**config.mk**
```make
export PLATFORM = asap7
export DESIGN_NAME = gate_sensor_fsm
export DESIGN_NICKNAME = d
export VERILOG_FILES = /design/src/rtl/gate_sensor_fsm.sv
export SDC_FILE = /design/constraint.sdc
export NUM_CORES = 1
export LEC_CHECK = 0
export ABC_AREA = 1
export BUFFER_PORTS_ARGS = -buffer_cell BUFx2_ASAP7_75t_R
export CAP_MARGIN = 10
export CORE_MARGIN = 1
export CORE_UTILIZATION = 28
export CORNER = WC
export CTS_BUF_LIST = BUFx4_ASAP7_75t_R BUFx8_ASAP7_75t_R
export DETAILED_ROUTE_END_ITERATION = 16
export GPL_TIMING_DRIVEN = 0
export MAX_ROUTING_LAYER = M5
export REMOVE_ABC_BUFFERS = 1
export SLEW_MARGIN = 15
export SYNTH_ARGS = -nofsm -noshare
export SYNTH_HDL_FRONTEND = slang
export SYNTH_SLANG_ARGS = --single-unit
```
**constraint.sdc**
```tcl
# times in ps, capacitances in fF
create_clock -name CLOCK_50 -period 510 [get_ports CLOCK_50]
set_clock_uncertainty 20 [all_clocks]
set_input_delay 51 -clock CLOCK_50 [delete_from_list [all_inputs] [get_ports CLOCK_50]]
set_output_delay 51 -clock CLOCK_50 [all_outputs]
set_load 2 [all_outputs]
```
**src/rtl/gate_sensor_fsm.sv**
```systemverilog
// Gate sensor sequencer: decodes the outer/inner photo beams into entry, exit and error pulses.
// Define GATE_DEBOUNCE_EN to insert a per-sensor debounce filter after the synchronizers.
//
// state | meaning
// IDLE  | no car in the gate, waiting for the first beam
// EN1   | entering: outer beam only
// EN2   | entering: both beams
// EN3   | entering: inner beam only, INC on release
// EX1   | exiting: inner beam only
// EX2   | exiting: both beams
// EX3   | exiting: outer beam only, DEC on release
module gate_sensor_fsm #(
    parameter int unsigned DB_CYCLES = 10'd1000,
    parameter int unsigned DB_W      = 10
) (
    input  logic CLOCK_50,
    input  logic RST,
    input  logic SENS_A,
    input  logic SENS_B,
    output logic INC,
    output logic DEC,
    output logic ERR,
    output logic BUSY
);

    typedef enum logic [2:0] {
        IDLE,
        EN1,
        EN2,
        EN3,
        EX1,
        EX2,
        EX3
    } state_t;

    if (DB_CYCLES < 1 || DB_CYCLES >= (32'd1 << DB_W)) begin : g_bad_cfg
        $error("gate_sensor_fsm: DB_CYCLES must be in 1 .. 2**DB_W-1");
    end

    logic a_s1, a_s2, b_s1, b_s2;
    logic a_f, b_f;
    logic [1:0] code;

    always_ff @(posedge CLOCK_50) begin
        if (RST) begin
            a_s1 <= 1'b0;
            a_s2 <= 1'b0;
            b_s1 <= 1'b0;
            b_s2 <= 1'b0;
        end else begin
            a_s1 <= SENS_A;
            a_s2 <= a_s1;
            b_s1 <= SENS_B;
            b_s2 <= b_s1;
        end
    end

`ifdef GATE_DEBOUNCE_EN
    localparam logic [DB_W-1:0] DB_LAST = DB_W'(DB_CYCLES - 1);

    logic [DB_W-1:0] cnt_a, cnt_b;

    // Count consecutive disagreements; any agreement restarts the run.
    always_ff @(posedge CLOCK_50) begin
        if (RST) begin
            a_f   <= 1'b0;
            cnt_a <= '0;
        end else if (a_s2 != a_f) begin
            if (cnt_a == DB_LAST) begin
                a_f   <= a_s2;
                cnt_a <= '0;
            end else begin
                cnt_a <= cnt_a + 1'b1;
            end
        end else begin
            cnt_a <= '0;
        end
    end

    always_ff @(posedge CLOCK_50) begin
        if (RST) begin
            b_f   <= 1'b0;
            cnt_b <= '0;
        end else if (b_s2 != b_f) begin
            if (cnt_b == DB_LAST) begin
                b_f   <= b_s2;
                cnt_b <= '0;
            end else begin
                cnt_b <= cnt_b + 1'b1;
            end
        end else begin
            cnt_b <= '0;
        end
    end
`else
    assign a_f = a_s2;
    assign b_f = b_s2;
`endif

    assign code = {a_f, b_f};

    state_t state, state_nxt;
    logic   inc_nxt, dec_nxt, err_nxt;

    always_ff @(posedge CLOCK_50) begin
        if (RST) begin
            state <= IDLE;
            INC   <= 1'b0;
            DEC   <= 1'b0;
            ERR   <= 1'b0;
            BUSY  <= 1'b0;
        end else begin
            state <= state_nxt;
            INC   <= inc_nxt;
            DEC   <= dec_nxt;
            ERR   <= err_nxt;
            BUSY  <= (state_nxt != IDLE);
        end
    end

    always_comb begin
        state_nxt = state;
        inc_nxt   = 1'b0;
        dec_nxt   = 1'b0;
        err_nxt   = 1'b0;
        case (state)
            IDLE: begin
                case (code)
                    2'b10:   state_nxt = EN1;
                    2'b01:   state_nxt = EX1;
                    2'b11:   err_nxt   = 1'b1;
                    default: state_nxt = IDLE;
                endcase
            end
            EN1: begin
                case (code)
                    2'b11:   state_nxt = EN2;
                    2'b00:   state_nxt = IDLE;
                    2'b01: begin
                        state_nxt = IDLE;
                        err_nxt   = 1'b1;
                    end
                    default: state_nxt = EN1;
                endcase
            end
            EN2: begin
                case (code)
                    2'b01:   state_nxt = EN3;
                    2'b10:   state_nxt = EN1;
                    2'b00: begin
                        state_nxt = IDLE;
                        err_nxt   = 1'b1;
                    end
                    default: state_nxt = EN2;
                endcase
            end
            EN3: begin
                case (code)
                    2'b00: begin
                        state_nxt = IDLE;
                        inc_nxt   = 1'b1;
                    end
                    2'b11:   state_nxt = EN2;
                    2'b10: begin
                        state_nxt = IDLE;
                        err_nxt   = 1'b1;
                    end
                    default: state_nxt = EN3;
                endcase
            end
            // Exit states are the entry states with the beams swapped.
            EX1: begin
                case (code)
                    2'b11:   state_nxt = EX2;
                    2'b00:   state_nxt = IDLE;
                    2'b10: begin
                        state_nxt = IDLE;
                        err_nxt   = 1'b1;
                    end
                    default: state_nxt = EX1;
                endcase
            end
            EX2: begin
                case (code)
                    2'b10:   state_nxt = EX3;
                    2'b01:   state_nxt = EX1;
                    2'b00: begin
                        state_nxt = IDLE;
                        err_nxt   = 1'b1;
                    end
                    default: state_nxt = EX2;
                endcase
            end
            EX3: begin
                case (code)
                    2'b00: begin
                        state_nxt = IDLE;
                        dec_nxt   = 1'b1;
                    end
                    2'b11:   state_nxt = EX2;
                    2'b01: begin
                        state_nxt = IDLE;
                        err_nxt   = 1'b1;
                    end
                    default: state_nxt = EX3;
                endcase
            end
            default: state_nxt = IDLE;
        endcase
    end

endmodule

```
==> results_dict.tcl, run 1 <==
set metrics [dict create \
    via_count 588 \
    peakVddDrop_mv 0.644 \
    crit_start "state[2]$_SDFF_PP0_" \
    setup_violations 0 \
    drc_errors 0 \
    final_common_cell "DFFHQNx1" \
    synth_seq_cells 11 \
    fin_crit_sh 0.734 \
    critPathLaunchType "flip-flop" \
    place_hpwl_um 120 \
    drtIter0Drc 5 \
    ys_types 24 \
    synthToLayoutAreaGrowth_pct 13.3 \
    slowest_delay_ps 174 \
    critPathRequiredTime_ps 539 \
    die_w_um 8.30 \
    dr.pass1.iters 2 \
    status "finished, final reports clean" \
    clock_latency_ps 68 \
    crit_path_max_fanout 8 \
    dp_cells 125 \
    row_count 23 \
    finalSetupTns_ps 0 \
    r2r_start "state[2]$_SDFF_PP0_" \
    instances_no_fill 132 \
    cp_num_buf_inv 1 \
    hp-start "RST" \
    finalHoldViolations 0 \
    final_cell_mix "DFFHQNx1 (11), BUFx2 (10), INVx1 (9)" \
    root_buffer "BUFx4" \
    diodes 0 \
    cts.clk_slew.worst_paths_ps 23 \
    gp_congestion 0.506 \
    viasPerCell 4.45 \
    cts_max_path_buffers 2 \
    hold_slack_ps 15.5 \
    num_io_pins 8 \
    powerDensity_nw_per_um2 3470 \
    m3_usage 0.0585 \
    layout-drive-gt1-share 0.395 \
    fin_nets 91 \
    cts_made_buffers 3 \
    max_freq_ghz 2.67 \
    gr-usage-m2 0.0582 \
    crit_path_top_delay_cell "DFFHQNx1" \
    worstMarginPinSlew_ps 231 \
    ys_seq_area_frac 0.289 \
    grt-ovfl-total 0 \
    arrival_ps 404 \
    slew_violations 0 \
    p_leak_nw 163 \
    grt_pass1_wl_um 245 \
    port-buffer-count 7 \
    syn_area_per_cell_um2 0.144 \
    grt_start_max_net_pins 9 \
    ys_warn_count 1 \
    drv_cap 0 \
    ant_nets 0 \
    dieHeight_um 8.30 \
    worstSetupEndpointType "flip-flop" \
    routedWlPerCell_um 1.05 \
    cts_sinks 11 \
    grt_most_used_layer "M3" \
    critical_path_class "flip-flop to flip-flop" \
    tritoncts "built" \
    dieArea_um2 68.9 \
    fp.coreArea_um2 38.9 \
    hold_path.class "input port to flip-flop" \
    track_usage 0.0383 \
    start_util 0.286 \
    cp_top_family "flip-flops" \
    rsz0062_at_grt "false" \
    synthCells 77 \
    totalWireLength_um 138 \
    slew_headroom 0.279 \
    grt_pass1_vias 584 \
    worst_slack_ps 136 \
    ctsHtreeMaxLevel 1 \
    period_minus_slack_ps 374 \
    synthesis.area_um2 11.1 \
    crit_path_cell_trace "INVx8 -> NOR2x2 -> OAI21x1 -> NAND2x1 -> NOR2x1 -> AOI21x1" \
    place_worst_setup_slack_ps 132 \
    use_m4 0.0152 \
]
-- synth_stat cells --
master,number,share of area
NOR3x2,3,0.079
AOI22x1,1,0.013
INVx4,1,0.0079
INVx1,9,0.035
NAND2x1,6,0.047
AND3x4,1,0.018
AND2x2,4,0.031
INVx8,2,0.026
AOI21x1,3,0.031
NOR2x1,8,0.063
INVx11,1,0.017
NOR3x1,3,0.043
INVx3,1,0.0066
OA21x2,2,0.018
AND3x1,3,0.024
BUFx2,1,0.0066
BUFx6f,1,0.013
OAI21x1,4,0.042
NAND3x1,3,0.043
AO21x1,1,0.0079
NOR2x2,3,0.039
NAND2x2,2,0.026
BUFx12f,3,0.071
DFFHQNx1,11,0.29
-- cell type report --
class                      instances  area, µm²
timing repair buffer              10      0.729
clock buffer                       4      0.408
multi-input combinational         47       5.86
sequential                        11       3.21
tap                               46       1.34
fill                             177       26.3
inverter                          14       1.04
-- per-layer routing --
metal | wire length, µm | part of all wire
M2 | 55 | 0.40
M3 | 71 | 0.51
M4 | 7 | 0.051
M5 | 4 | 0.029
M6 | 0 | 0
M7 | 0 | 0
-- cells by family after synthesis --
group,synth area share
and+or+nand+nor,0.415
buffers and inverters,0.184
DFF,0.289
AOI/OAI and AO/OA,0.113
-- timing repair --
action / CTS / global route
setup buffers: 0 / 0
endpoints found under the setup margin: 0 / 0
endpoints found under the hold margin: 7 / 0
hold buffers: 3 / 0
gates resized for setup: 0 / 0
-- worst min-delay path: stages --
cell and delay [ps]:
BUFx2 19, BUFx2 36, AOI21x1 17
-- metrics by stage --
step	area (µm²)	power, mW	util
2_1_floorplan	10.1	0.0258	-
3_3_place_gp	12.0	0.0267	0.307
3_5_place_dp	12.0	0.0268	0.307
4_1_cts	12.6	0.0441	0.323
5_1_grt	12.6	0.0451	0.323
6_report	12.6	0.0437	0.323
-- where the power goes --
group	switching (mW)	internal, mW
logic	0.00231	0.00200
clock network	0.00633	0.0109
registers	0.00124	0.0207
total	0.00988	0.0336
-- sequential cells by signal (all words and copies together) (netlist names) --
register	flops
state	3
BUSY	1
DEC	1
ERR	1
INC	1
a_f	1
a_s1	1
b_f	1
b_s1	1
-- worst paths after layout --
check             slack [ps]  depth (start not counted)               to
setup / recovery         136                          6  BUSY$_SDFF_PP0_
hold / removal            15                          3   ERR$_SDFF_PP0_
setup reg to reg         136                          6  BUSY$_SDFF_PP0_
hold reg to reg           50                          1   b_f$_SDFF_PP0_
No activity file was read; power rests on OpenSTA's default activity.
==> run 2: changes to the inputs <==
- ABC_AREA: 1 -> 0
- clock period: 510 -> 300 ps (I/O delays scaled with it)
==> results_dict.tcl, run 2 <==
set metrics [dict create \
    start_util 0.293 \
    viasPerCell 4.58 \
    fin_crit_sh 1.05 \
    cts_max_path_buffers 2 \
    seq_area_um2 3.28 \
    critical_path_class "flip-flop to flip-flop" \
    finalHoldViolations 0 \
    clock_latency_ps 69 \
    slowest_delay_ps 130 \
    instances_no_fill 127 \
    ys.flop_type "DFFHQNx1" \
    synth_top_area_cell "DFFHQNx1" \
    synthesis.area_um2 8.72 \
    rsz0062_at_grt "true" \
    drtIter0Drc 13 \
    port-buffer-count 7 \
    place_area_um2 9.42 \
    total_power_mw 0.0724 \
    dp_cells 105 \
    synthToLayoutAreaGrowth_pct 29.9 \
    worst_slack_ps -15.8 \
    slew_violations 0 \
    grt-ovfl-total 0 \
    dr.pass1.iters 3 \
    dieArea_um2 57.5 \
    worstSetupEndpointType "flip-flop" \
    tritoncts "built" \
    arrival_ps 350 \
    ys_warn_count 1 \
    ys_top_cells_by_count "DFFHQNx1 (11), INVx1 (7), NOR2x1 (4), OR3x1 (4), OR4x1 (4)" \
    async_reset_ff_frac 0 \
    root_buffer "BUFx4" \
    crit_path_max_fanout 8 \
    cts.clk_slew.worst_paths_ps 25 \
    dieHeight_um 7.58 \
    diodes 0 \
    final_cell_mix "BUFx2 (20), DFFHQNx1 (6), INVx1 (6)" \
    largest_reg_flops 3 \
    crit_path_top_delay_cell "DFFHQNx2" \
    crit_path_cell_trace "XNOR2x1 -> OR4x1 -> AND3x1 -> NOR2x1" \
    via_count 582 \
    synth_seq_cells 11 \
    ys_seq_area_frac 0.368 \
    place_hpwl_um 84.7 \
    syn_area_per_cell_um2 0.136 \
    track_usage 0.0480 \
    grt_pass1_wl_um 256 \
    status "finished with violations" \
    totalWireLength_um 146 \
    worstMarginPinSlew_ps 87.9 \
    yosysMostFrequentCell "DFFHQNx1" \
    cts_sinks 11 \
    routedWlPerCell_um 1.15 \
    final_common_cell "BUFx2" \
    gp_congestion 0.493 \
    drv_cap 0 \
    fin_nets 92 \
    drc_errors 0 \
    synth.area.top_cells "DFFHQNx1 (37%), BUFx12f (6.0%), OR4x1 (4.7%)" \
    layout-drive-gt1-share 0.586 \
    num_io_pins 8 \
    fp.coreArea_um2 29.7 \
    crit_start "state[0]$_SDFF_PP0_" \
    design_area_um2 11.3 \
    setup_violations 6 \
    synth.top_cell.area_share 0.368 \
    peakVddDrop_mv 2.01 \
    top_register "state" \
    violations "setup timing" \
    grt_pass1_vias 612 \
    cts_made_buffers 3 \
    grt_start_max_net_pins 9 \
    die_w_um 7.58 \
    powerDensity_nw_per_um2 6390 \
    critPathRequiredTime_ps 334 \
    hp-start "RST" \
    ctsHtreeMaxLevel 1 \
    slew_headroom 0.725 \
    synthCells 64 \
    max_freq_ghz 3.17 \
    row_count 20 \
    place_worst_setup_slack_ps -66.0 \
    multi_input_area_um2 3.92 \
    critPathLaunchType "flip-flop" \
    period_minus_slack_ps 316 \
    fill_cells 147 \
    fin_util 0.381 \
    r2r_start "state[0]$_SDFF_PP0_" \
    ant_nets 0 \
    hold_path.class "input port to flip-flop" \
    ys_types 29 \
    p_leak_nw 152 \
]
[run 2: cell count changes after synthesis, sizes merged, moves of 4 or more]
cell   previous run  this run
NOR2             11         6
NOR3              6         1
OR4               0         5
OR3               0         4
OAI21             4         0
NAND2             8         1
[run 2: cell families (layout without fill, tap and decap cells)]
kind of cell              after synthesis  count (layout)  synth area share
xor gates and xnor gates                2               2            0.0401
and+or+nand+nor                        27              27             0.323
buffers and inverters                  17              40             0.182
AOI/OAI and AO/OA                       7               7            0.0870
DFF                                    11              11             0.368
[run 2: per-layer routing]
layer	wire [µm]	GRT usage	part of all wire
M7	0	-	0
M6	0	-	0
M5	6	0.0218	0.041
M4	8	0.0185	0.055
M3	75	0.0755	0.51
M2	55	0.0653	0.38
[run 2: worst paths after layout]
check	endpoint	slack, ps	cells past startpoint
max	state[1]$_SDFF_PP0_	-16	4
min	DEC$_SDFF_PP0_	8	4
max reg2reg	state[1]$_SDFF_PP0_	-16	4
min reg2reg	b_f$_SDFF_PP0_	53	1
[run 2: report_power, final]
group	internal (mW)	switching [mW]
Sequential	0.0353	0.00117
Clock	0.0147	0.0125
Combinational	0.00458	0.00398
Total	0.0546	0.0177
[run 2: worst max-delay path: cells and delay by family (launching register included)]
family	cells	cell delay (ps)
DFF	1	130
and+or+nand+nor	3	104
xor gates and xnor gates	1	46
[run 2: timing repair]
item                                    CTS  global route
resized for setup                         6             3
hold endpoints to repair                  8             0
pin swaps                                 4             2
endpoints found under the setup margin    6             6
hold buffers                              6             0
setup buffers                            11             1
[run 2: final cells by class]
cell class,count,area share
Clock buffer,3,0.0270
Clock inverter,1,0.00515
Inverter,11,0.0566
Multi-Input combinational cell,36,0.346
Sequential cell,11,0.290
Tap cell,40,0.103
Timing Repair Buffer,25,0.172
[run 2: stage by stage]
| stage | hold WS (ps) | TNS (ps) |
|---|---|---|
| finish | 7.58 | -57.6 |
| global route | 9.43 | -95.8 |
| CTS | 8.74 | -35.7 |
| detailed placement | 45.4 | -231 |
| global placement | 45.7 | -224 |
| floorplan | 1.32 | -142 |
==> run 3: changes to the inputs <==
- CELL_PAD_IN_SITES_DETAIL_PLACEMENT: unset -> 1
- CELL_PAD_IN_SITES_GLOBAL_PLACEMENT: unset -> 1
- CORE_UTILIZATION: 28 -> 42
- PLACE_DENSITY_LB_ADDON: unset -> 0.1
==> results_dict.tcl, run 3 (synthesized netlist as in run 2, its figures left out) <==
set metrics [dict create \
    hold_path.class "input port to flip-flop" \
    fin_util 0.584 \
    finalHoldViolations 0 \
    r2r_setup_slack_ps -17 \
    cts_max_path_buffers 2 \
    fill_cells 147 \
    fin_nets 92 \
    dp_cells 97 \
    critPathRequiredTime_ps 334 \
    routedWlPerCell_um 1.43 \
    dr.pass1.iters 2 \
    finalSetupTns_ps -65.1 \
    ctsHtreeMaxLevel 1 \
    max_freq_ghz 3.16 \
    slew_headroom 0.753 \
    drc_errors 0 \
    drv_cap 0 \
    slew_violations 0 \
    instances_no_fill 119 \
    hold_slack_ps 7.92 \
    drtIter0Drc 21 \
    grt_pass1_wl_um 296 \
    fin_crit_sh 1.06 \
    place_worst_setup_slack_ps -76.7 \
    top_register "state" \
    grt_pass1_vias 670 \
    grt_most_used_layer "M3" \
    place_hpwl_um 95 \
    status "finished with violations" \
    hp-start "RST" \
    root_buffer "BUFx4" \
    dieHeight_um 6.56 \
    cts_sinks 11 \
    p_leak_nw 160 \
    largest_reg_flops 3 \
    m3_usage 0.115 \
    start_util 0.450 \
    crit_path_max_fanout 6 \
    total_power_mw 0.0724 \
    grt_start_max_net_pins 8 \
    peakVddDrop_mv 1.58 \
    cts.clk_slew.worst_paths_ps 25 \
    diodes 0 \
    via_count 667 \
    worstMarginPinSlew_ps 79.2 \
    design_area_um2 11.3 \
    dieArea_um2 43.0 \
    gr-usage-m2 0.111 \
    track_usage 0.0739 \
    place_area_um2 9.19 \
    clock_latency_ps 69 \
    r2r_start "state[2]$_SDFF_PP0_" \
    setup_violations 6 \
    hold_depth 4 \
    final_cell_mix "BUFx2 (18), DFFHQNx1 (6), INVx1 (5), INVx2 (5), DFFHQNx2 (5)" \
    reg2reg_depth 4 \
    arrival_ps 350 \
    viasPerCell 5.61 \
    port-buffer-count 7 \
    layout-drive-gt1-share 0.598 \
    cts_made_buffers 3 \
    totalWireLength_um 170 \
    period_minus_slack_ps 317 \
    die_w_um 6.56 \
    powerDensity_nw_per_um2 6410 \
    use_m4 0.0238 \
    critical_path_class "flip-flop to flip-flop" \
    worst_slack_ps -16.5 \
    tritoncts "built" \
    synthToLayoutAreaGrowth_pct 29.6 \
    worstSetupEndpointType "flip-flop" \
    ant_nets 0 \
    rsz0062_at_grt "true" \
    grt-ovfl-total 0 \
    gp_congestion 0.512 \
    final_common_cell "BUFx2" \
    reg2reg_to "state[0]$_SDFF_PP0_" \
    critPathLaunchType "flip-flop" \
    min_to "DEC$_SDFF_PP0_" \
    num_io_pins 8 \
    violations "setup timing" \
    fp.coreArea_um2 19.4 \
    row_count 16 \
]
run 3: changes by cell type in the layout (fill, tap and decap cells not counted):
cell / delta
BUFx6f: +3
BUFx2: -2
INVx2: +2
BUFx3: -1
INVx1: -1
INVx3: -1
run 3: worst max-delay path, cell delays in order, from the launching register on:
cell      delay (ps)
DFFHQNx2         124
XOR2x1            57
OR3x1             52
OA21x2            33
NOR2x2            14
run 3: worst max path at each step:
stage	endpoint	from	cells past startpoint
global route	ERR$_SDFF_PP0_	state[2]$_SDFF_PP0_	4
floorplan	ERR$_SDFF_PP0_	state[2]$_SDFF_PP0_	4
detailed placement	ERR$_SDFF_PP0_	a_f$_SDFF_PP0_	4
CTS	ERR$_SDFF_PP0_	state[2]$_SDFF_PP0_	4
finish	state[0]$_SDFF_PP0_	state[2]$_SDFF_PP0_	4
global placement	ERR$_SDFF_PP0_	a_f$_SDFF_PP0_	4
run 3: layout make-up:
class	instances	area (µm²)	share of cell area
clock buffers	3	0.306	0.0271
flip-flops and latches	11	3.28	0.290
well taps	32	0.933	0.0826
repair buffers	25	2.16	0.191
inverters	11	0.642	0.0568
multi-input cells	36	3.92	0.347
clock inverters	1	0.0583	0.00516
run 3: what timing repair did:
action	4_1_cts	5_1_grt
pin swaps	7	2
resized for setup	7	1
setup buffers	12	0
setup endpoints to repair	6	6
endpoints found under the hold margin	8	0
hold buffers	6	0
run 3: layer usage:
layer,up-vias,routed length (µm)
M1,256,-
M2,375,68
M3,26,85
M4,10,11
M5,0,5
M6,0,0
M7,-,0
run 3: power breakdown:
group          total (mW)  internal [mW]  leakage (nW)  switching (mW)
Combinational     0.00928        0.00474           123         0.00442
Sequential         0.0363         0.0353          31.5        0.000932
Clock              0.0269         0.0147          5.66          0.0122
Total              0.0724         0.0547           160          0.0175
